## config.mk

```make
export PLATFORM = ihp-sg13g2
export DESIGN_NAME = capt_sched
export DESIGN_NICKNAME = d
export VERILOG_FILES = /design/src/rtl/capt_sched.sv
export SDC_FILE = /design/constraint.sdc
export NUM_CORES = 1
export LEC_CHECK = 0
export ABC_CLOCK_PERIOD_IN_PS = 2000
export BUFFER_PORTS_ARGS = -buffer_cell sg13g2_buf_4
export CORE_MARGIN = 18
export CORE_UTILIZATION = 59
export CTS_CLUSTER_DIAMETER = 40
export DETAILED_ROUTE_END_ITERATION = 8
export MAX_ROUTING_LAYER = Metal4
export PLACE_DENSITY = 0.83
export SYNTH_ARGS = -nofsm -noshare
export SYNTH_HDL_FRONTEND = slang
export SYNTH_SLANG_ARGS = --single-unit
```

## constraint.sdc

```tcl
create_clock -name i_clk -period 2 [get_ports i_clk]
set_input_delay 0.2 -clock i_clk [delete_from_list [all_inputs] [get_ports i_clk]]
set_output_delay 0.2 -clock i_clk [all_outputs]
set_load 0.05 [all_outputs]
```

## src/rtl/capt_sched.sv

```systemverilog
// capt_sched: queues packet descriptors and issues them one at a time to the capture write controller.
// Optional snaplen truncation of pkt_end is built when CAPT_SCHED_SNAPLEN_EN is defined.
module capt_sched #(
  parameter int DESC_DEPTH  = 8,
  parameter int TIMEOUT_CYC = 4096,
  parameter int IRQ_PKTS    = 16
) (
  input  logic        i_clk,
  input  logic        i_rst_n,
  input  logic        i_desc_valid,
  output logic        o_desc_ready,
  input  logic [31:0] i_desc_begin,
  input  logic [31:0] i_desc_end,
  input  logic [31:0] i_control,
  input  logic [31:0] i_capt_buf_start,
  input  logic [31:0] i_capt_buf_size,
  input  logic [15:0] i_snaplen,
  output logic        o_wr_ctrl,
  output logic [31:0] o_pkt_begin,
  output logic [31:0] o_pkt_end,
  output logic [31:0] o_ctrl_out,
  output logic [31:0] o_buf_start_out,
  output logic [31:0] o_buf_size_out,
  input  logic        i_wr_ctrl_rdy,
  input  logic        i_capt_buf_wrap,
  output logic [31:0] o_pkt_count,
  output logic [31:0] o_drop_count,
  output logic        o_err_timeout,
  output logic        o_irq
);
  // state | meaning
  // IDLE  | wait for a queued descriptor while enabled and error-free
  // ISSUE | start pulse on wr_ctrl, watchdog loaded
  // BUSY  | transfer in flight, watchdog counting down
  // GAP   | one dead cycle so the controller returns DONE->IDLE
  // HALT  | watchdog expired, waits for control[1]
  localparam int AW = $clog2(DESC_DEPTH);
  localparam int IRQ_DIV = (IRQ_PKTS == 0) ? 1 : IRQ_PKTS;
  localparam logic [31:0] WD_LOAD = 32'(TIMEOUT_CYC - 1);

  typedef enum logic [2:0] {S_IDLE, S_ISSUE, S_BUSY, S_GAP, S_HALT} state_t;

  state_t        r_state;
  logic [63:0]   r_mem [DESC_DEPTH];
  logic [AW-1:0] r_wr_ptr, r_rd_ptr;
  logic [AW:0]   r_count;
  logic          r_desc_ready;
  logic [31:0]   r_wd;
  logic          r_wr_ctrl, r_err, r_irq, r_wrap_d;
  logic [31:0]   r_pkt_begin, r_pkt_end, r_ctrl_out, r_buf_start, r_buf_size;
  logic [31:0]   r_pkt_count, r_drop_count;

  logic          w_push, w_keep, w_pop, w_empty, w_done, w_timeout, w_clr_stats;
  logic          w_irq_cnt_hit, w_irq_set;
  logic [AW:0]   w_count_nxt;
  logic [31:0]   w_head_begin, w_head_end, w_issue_end, w_pkt_inc;

  assign w_empty     = (r_count == '0);
  assign w_push      = i_desc_valid && r_desc_ready;
  assign w_keep      = w_push && i_control[0] && (i_desc_end > i_desc_begin);
  assign w_pop       = (r_state == S_IDLE) && !w_empty && i_control[0] && !r_err;
  assign w_count_nxt = r_count + {{AW{1'b0}}, w_keep} - {{AW{1'b0}}, w_pop};
  assign w_head_begin = r_mem[r_rd_ptr][63:32];
  assign w_head_end   = r_mem[r_rd_ptr][31:0];

`ifdef CAPT_SCHED_SNAPLEN_EN
  logic [31:0] w_len;
  assign w_len       = w_head_end - w_head_begin;
  assign w_issue_end = ((i_snaplen != 16'd0) && (w_len > {16'd0, i_snaplen}))
                       ? (w_head_begin + {16'd0, i_snaplen}) : w_head_end;
`else
  logic w_snaplen_unused;
  assign w_snaplen_unused = ^i_snaplen;
  assign w_issue_end      = w_head_end;
`endif

  assign w_done        = (r_state == S_BUSY) && i_wr_ctrl_rdy;
  assign w_timeout     = (r_state == S_BUSY) && !i_wr_ctrl_rdy && (r_wd <= 32'd1);
  assign w_clr_stats   = i_control[1];
  assign w_pkt_inc     = r_pkt_count + 32'd1;
  assign w_irq_cnt_hit = (IRQ_PKTS != 0) && w_done && !w_clr_stats &&
                         ((w_pkt_inc % 32'(IRQ_DIV)) == 32'd0);
  assign w_irq_set     = w_timeout || w_irq_cnt_hit || (i_capt_buf_wrap && !r_wrap_d);

  always_ff @(posedge i_clk) begin
    if (w_keep) r_mem[r_wr_ptr] <= {i_desc_begin, i_desc_end};
  end

  // Ready is registered so it reads 0 during reset and tracks !full afterwards.
  always_ff @(posedge i_clk or negedge i_rst_n) begin
    if (!i_rst_n) begin
      r_wr_ptr     <= '0;
      r_rd_ptr     <= '0;
      r_count      <= '0;
      r_desc_ready <= 1'b0;
    end else begin
      if (w_keep) r_wr_ptr <= r_wr_ptr + AW'(1);
      if (w_pop)  r_rd_ptr <= r_rd_ptr + AW'(1);
      r_count      <= w_count_nxt;
      r_desc_ready <= (w_count_nxt != (AW+1)'(DESC_DEPTH));
    end
  end

  always_ff @(posedge i_clk or negedge i_rst_n) begin
    if (!i_rst_n) begin
      r_state     <= S_IDLE;
      r_wr_ctrl   <= 1'b0;
      r_wd        <= '0;
      r_err       <= 1'b0;
      r_pkt_begin <= '0;
      r_pkt_end   <= '0;
      r_ctrl_out  <= '0;
      r_buf_start <= '0;
      r_buf_size  <= '0;
    end else begin
      r_wr_ctrl <= 1'b0;
      case (r_state)
        S_IDLE: if (w_pop) begin
          r_pkt_begin <= w_head_begin;
          r_pkt_end   <= w_issue_end;
          r_ctrl_out  <= i_control;
          r_buf_start <= i_capt_buf_start;
          r_buf_size  <= i_capt_buf_size;
          r_wr_ctrl   <= 1'b1;
          r_state     <= S_ISSUE;
        end
        S_ISSUE: begin
          r_wd    <= WD_LOAD;
          r_state <= S_BUSY;
        end
        S_BUSY: begin
          if (i_wr_ctrl_rdy) begin
            r_state <= S_GAP;
          end else if (w_timeout) begin
            r_err   <= 1'b1;
            r_state <= S_HALT;
          end else begin
            r_wd <= r_wd - 32'd1;
          end
        end
        S_GAP: r_state <= S_IDLE;
        S_HALT: if (i_control[1]) begin
          r_err   <= 1'b0;
          r_state <= S_IDLE;
        end
        default: r_state <= S_IDLE;
      endcase
    end
  end

  always_ff @(posedge i_clk or negedge i_rst_n) begin
    if (!i_rst_n) begin
      r_pkt_count  <= '0;
      r_drop_count <= '0;
      r_irq        <= 1'b0;
      r_wrap_d     <= 1'b0;
    end else begin
      r_wrap_d <= i_capt_buf_wrap;
      if (w_clr_stats) begin
        r_pkt_count  <= '0;
        r_drop_count <= '0;
      end else begin
        if (w_done)            r_pkt_count  <= w_pkt_inc;
        if (w_push && !w_keep) r_drop_count <= r_drop_count + 32'd1;
      end
      if (w_irq_set)         r_irq <= 1'b1;
      else if (i_control[2]) r_irq <= 1'b0;
    end
  end

  assign o_desc_ready    = r_desc_ready;
  assign o_wr_ctrl       = r_wr_ctrl;
  assign o_pkt_begin     = r_pkt_begin;
  assign o_pkt_end       = r_pkt_end;
  assign o_ctrl_out      = r_ctrl_out;
  assign o_buf_start_out = r_buf_start;
  assign o_buf_size_out  = r_buf_size;
  assign o_pkt_count     = r_pkt_count;
  assign o_drop_count    = r_drop_count;
  assign o_err_timeout   = r_err;
  assign o_irq           = r_irq;

endmodule

```

Word level (Yosys, flattened, before mapping)

Memory sizes are Yosys's and may differ from the RTL's. A register that Yosys moved wholly into a read port is not among the register bits.
Cells that the tools add are included.

Bits in writable memories: 512
Flip-flop bits (word level): 210
Bits of input ports: 181
Memories: 1
Output and inout port bits: 228

Memory list:

| memory | words | bits a word | read ports | clocked after Yosys merged registers in | write ports | line | text |
|---|---|---|---|---|---|---|---|
| r_mem  | 8     | 64          | 1          | 1                                       | 1           | 44   | `logic [63:0] r_mem [DESC_DEPTH];` |

$lt $le $gt $ge: 2
Equal/unequal tests: 10
$add $sub $neg: 7
Reductions and logical operators: 34
Muxes and demuxes: 22

Operators with widths:

| kind                    | count |
|---|---|
| $mux W32                | 6 |
| $add A32 B1 Y32 const B | 2 |
| $pmux W32 S2            | 1 |
| $gt A32 B32 Y1          | 1 |
| $le A32 B1 Y1 const B   | 1 |
| $logic_not A32 Y1       | 1 |
| $sub A32 B1 Y32 const B | 1 |
| $logic_and A1 B1 Y1     | 13 |
| $mux W3                 | 4 |
| $pmux W3 S4             | 1 |
| $ne A2 B2 Y1 const B    | 5 |
| $reduce_bool A2 Y1      | 5 |
| $mux W1                 | 9 |
| $logic_not A1 Y1        | 7 |
| $add A3 B1 Y3 const B   | 2 |
| $reduce_and A3 Y1       | 2 |
| $add A4 B1 Y4           | 1 |
| $logic_not A4 Y1        | 1 |
| $ne A4 B4 Y1 const B    | 1 |
| $reduce_and A4 Y1       | 1 |
| $sub A4 B1 Y4           | 1 |
| $eq A3 B1 Y1 const B    | 1 |
| $eq A3 B2 Y1 const B    | 1 |
| $eq A3 B3 Y1 const B    | 1 |
| 5 further kinds         | 6 |

Depth between registers and ports, before layout

Depth after elaboration: 7
Mapped depth: 15
Depth with buffers taken out: 9

Worst setup path before layout

OpenSTA, ideal clock, no wires.

Path type: register -> register
From: register r_drop_count[1], in the netlist o_drop_count[1]
To: register r_drop_count[31], in the netlist o_drop_count[31]
Setup time: 0.122 ns
Data required time: 1.878 ns
Data arrival time: 1.850 ns
Buffers on the path: 6
Stages on the path, launching flop included: 16
Slack: 0.028 ns
Cells stage by stage: dfrbpq_1 > buf_4 > and4_1 > buf_2 > nand3_1 > buf_4 > or2_1 > buf_4 > nor3_2 > nand2_2 > nor3_1 > o21ai_1 > buf_1 > buf_4 > nor3_1 > mux2_1

Word-level cells in the longest chain between the ends: 3

RTL lines:

| item                     | line | text |
|---|---|---|
| start: declaration       | 51   | `logic [31:0] r_pkt_count, r_drop_count;` |
| start signal: assignment | 164  | `if (w_push && !w_keep) r_drop_count <= r_drop_count + 32'd1;` |
| $add A32 B1 Y32          | 164  |  |
| $mux W32                 | 164  |  |
| $mux W32                 | 159  | `if (w_clr_stats) begin` |

Every way passes these cells. The select of a mux whose other input is x is not followed.
A chain may end at the register's enable or synchronous reset.

Worst setup path in the final report

From: register r_drop_count[6], in the netlist o_drop_count[6]
To: register r_drop_count[31], in the netlist o_drop_count[31]

The elaborated chain is that of the path after synthesis.

==> results.txt <==
failing checks: fanout limit
Crit path arrival time: 2.25 ns
Worst Setup End Kind: flip-flop
clk buf depth: 4
outcome: finished with violations
final hold violation count: 0
drt wl/cell: 37.4 µm
post-synthesis compound-gate area fraction: 4.04%
CTS tree: built
XOR/XNOR share of the synthesized area: 1.24%
Synth cell types: 39
GRT Total Usage: 19.3%
Synth Instances: 2695
n_diodes: 0
Die H: 372 µm
commonest non-fill, non-tap cells in the layout: dfrbpq_1 (785), mux2_1 (610), tiehi (512)
Filler cells: 3511
YS warnings: 1
wire length of the first global-routing pass: 226000 µm
area of the core: 112000 µm²
antenna-violating nets left: 0
total CTS buffers: 186
Initial Util: 59.7%
die width: 372 µm
global route overflow: 0
worst path required time: 2.29 ns
max-fanout violation count: 1
Layout Cell Area excl Fill: 89000 µm²
most common cell after layout, fill and taps aside: dfrbpq_1
Synth Cell Area: 66700 µm²
drc violations: 0
clock skew: 0.0418 ns
I/O pin count: 409
Syn-to-layout area delta: 33.4%
Clk pin slew, worst setup/hold paths: 0.03 ns
H-tree depth: 5
layout net count: 4237
Synth Flop Type: dfrbpq_1
clock insertion delay at the later pin of the skew report: 0.42 ns
syn avg cell area: 24.8 µm²
max_cap viols: 0
power per cell area: 796 nW/µm²
RD Place Congestion: 0.659
main combinational cell family by area after synthesis: multiplexers
Post-Route WL: 155000 µm
worst vdd ir: 11000 µV
placed cell areas: 77100 µm²
setup violators final: 0
Tcrit/Tclk final: 98.2%
DR vias: 26.4k
First DRT Iteration DRCs: 1870
flops & latches, synth: 786
maximum clock frequency: 0.509 GHz
DP Wirelength: 103000 µm
Die Area: 139000 µm²
Port Buffer Count: 392
Root Buffer: buf_16
DRT Pass-1 Iters: 5
Hold WC Path Type: in2reg
Pins Over Slew Limit: 0
worst slew pin tran: 0.375 ns
largest net degree at the start of global routing: 17
crit path max fanout: 6
Site Rows: 88
Final TNS setup: 0 ns
tap cells: 0
LEAKAGE: 2380 nW
max_slew headroom: 85.0%
initial antenna violation count: 0
register area share after synthesis: 57.7%
Sinks on Clock Net: 786
vias per cell: 6.37
vias in the first global route: 27.5k
Setup CP Type: reg2reg
startpoint type of the worst setup path: flip-flop
simple-gate share of the synthesized area: 6.92%
Tot Pwr: 70.9 mW
mux cell area share after synthesis: 23.9%
share of cells above drive strength 1: 20.5%
Tmin final: 1.96 ns
==> kinds of logic after synthesis <==
family	count (synthesis)
AOI/OAI and AO/OA	289
other	1
xor gates and xnor gates	57
DFF	786
muxes	738
buffers and inverters	322
and+or+nand+nor	502
==> sequential cells by signal, summed over array words and instances, names as in the netlist, 4 cells and up <==
signal,cells
o_buf_size_out,32
r_count,4
o_pkt_end,32
o_pkt_count,32
o_pkt_begin,32
o_buf_start_out,32
r_wd,32
r_mem,512
o_drop_count,32
o_ctrl_out,32
==> synth_stat cells (all sizes together), types with 9 or more instances <==
| library cell | instances | area, µm² |
|---|---|---|
| dfrbpq | 786 | 38500 |
| mux4 | 128 | 4880 |
| a21oi | 118 | 1080 |
| mux2 | 610 | 11100 |
| xnor2 | 36 | 523 |
| nor3 | 25 | 256 |
| and4 | 9 | 132 |
| nand4 | 21 | 229 |
| buf | 274 | 3870 |
| xor2 | 21 | 305 |
| or4 | 14 | 203 |
| nand3 | 26 | 236 |
| and2 | 23 | 209 |
| inv | 48 | 261 |
| nor2 | 77 | 577 |
| nand2 | 137 | 1000 |
| nand2b | 34 | 319 |
| or3 | 20 | 254 |
| nand3b | 9 | 114 |
| or2 | 14 | 127 |
| nor4 | 13 | 218 |
| o21ai | 154 | 1400 |
| nor2b | 76 | 689 |
==> worst paths after layout <==
path,start,endpoint,slack [ns],depth (start not counted)
max in group asynchronous,i_rst_n,o_buf_size_out[27],0.74,5
worst min-delay path,i_desc_begin[7],r_mem[3][39],0.11,3
worst min register to register,r_wd[31],r_wd[31],0.28,2
min in group asynchronous,i_rst_n,o_drop_count[13],0.52,3
worst max-delay path,o_drop_count[6],o_drop_count[31],0.04,11
worst max register to register,o_drop_count[6],o_drop_count[31],0.04,11
==> timing repair <==
item	4_1_cts	5_1_grt
setup buffers	0	11
setup endpoints to repair	1	46
hold endpoints to repair	98	5
gates resized for setup	1	10
pin swaps	0	12
hold buffers	99	3
==> metrics by stage <==
stage | setup slack, ns | instances | hold WS [ns] | utilization [%]
floorplan | 0.0285 | 3206 | 0.232 | -
global placement | -0.139 | 3755 | 0.262 | 69.0
detailed placement | -0.194 | 3755 | 0.274 | 69.0
CTS | 0.00527 | 4133 | 0.00634 | 79.5
global route | -0.0497 | 4147 | 0.0155 | 79.6
finish | 0.0352 | 4147 | 0.106 | 79.6
==> area by class of cell <==
| class | count | area, µm² | share of cell area (%) |
|---|---|---|---|
| clock buffers | 221 | 9680 | 10.9 |
| inverters | 48 | 263 | 0.296 |
| clock inverters | 58 | 426 | 0.479 |
| repair buffers | 936 | 12300 | 13.9 |
| flip-flops and latches | 786 | 38500 | 43.3 |
| tie cells | 512 | 3720 | 4.17 |
| multi-input cells | 1586 | 24100 | 27.1 |
==> worst max-delay path, cell delays in order (launching register included) <==
cell and delay [ns]:
dfrbpq_1 0.27, and2_1 0.19, nand3_1 0.13, or2_1 0.16, nor3_2 0.16, nand2_2 0.09
nor3_1 0.11, buf_1 0.09, o21ai_1 0.07, buf_8 0.11, nor3_1 0.22, mux2_1 0.23
==> where the power goes <==
group / switching, mW / internal, mW
Combinational: 8.12 / 8.84
Clock: 6.31 / 15.6
Sequential: 2.47 / 29.5
==> metal layers <==
metal,part of all wire (%),GRT usage (%),wire [µm]
Metal2,53,35.8,82600
Metal3,42,20.9,65000
Metal4,4.8,0.752,7460
Metal5,0,-,0
(Power assumes the default switching activity.)
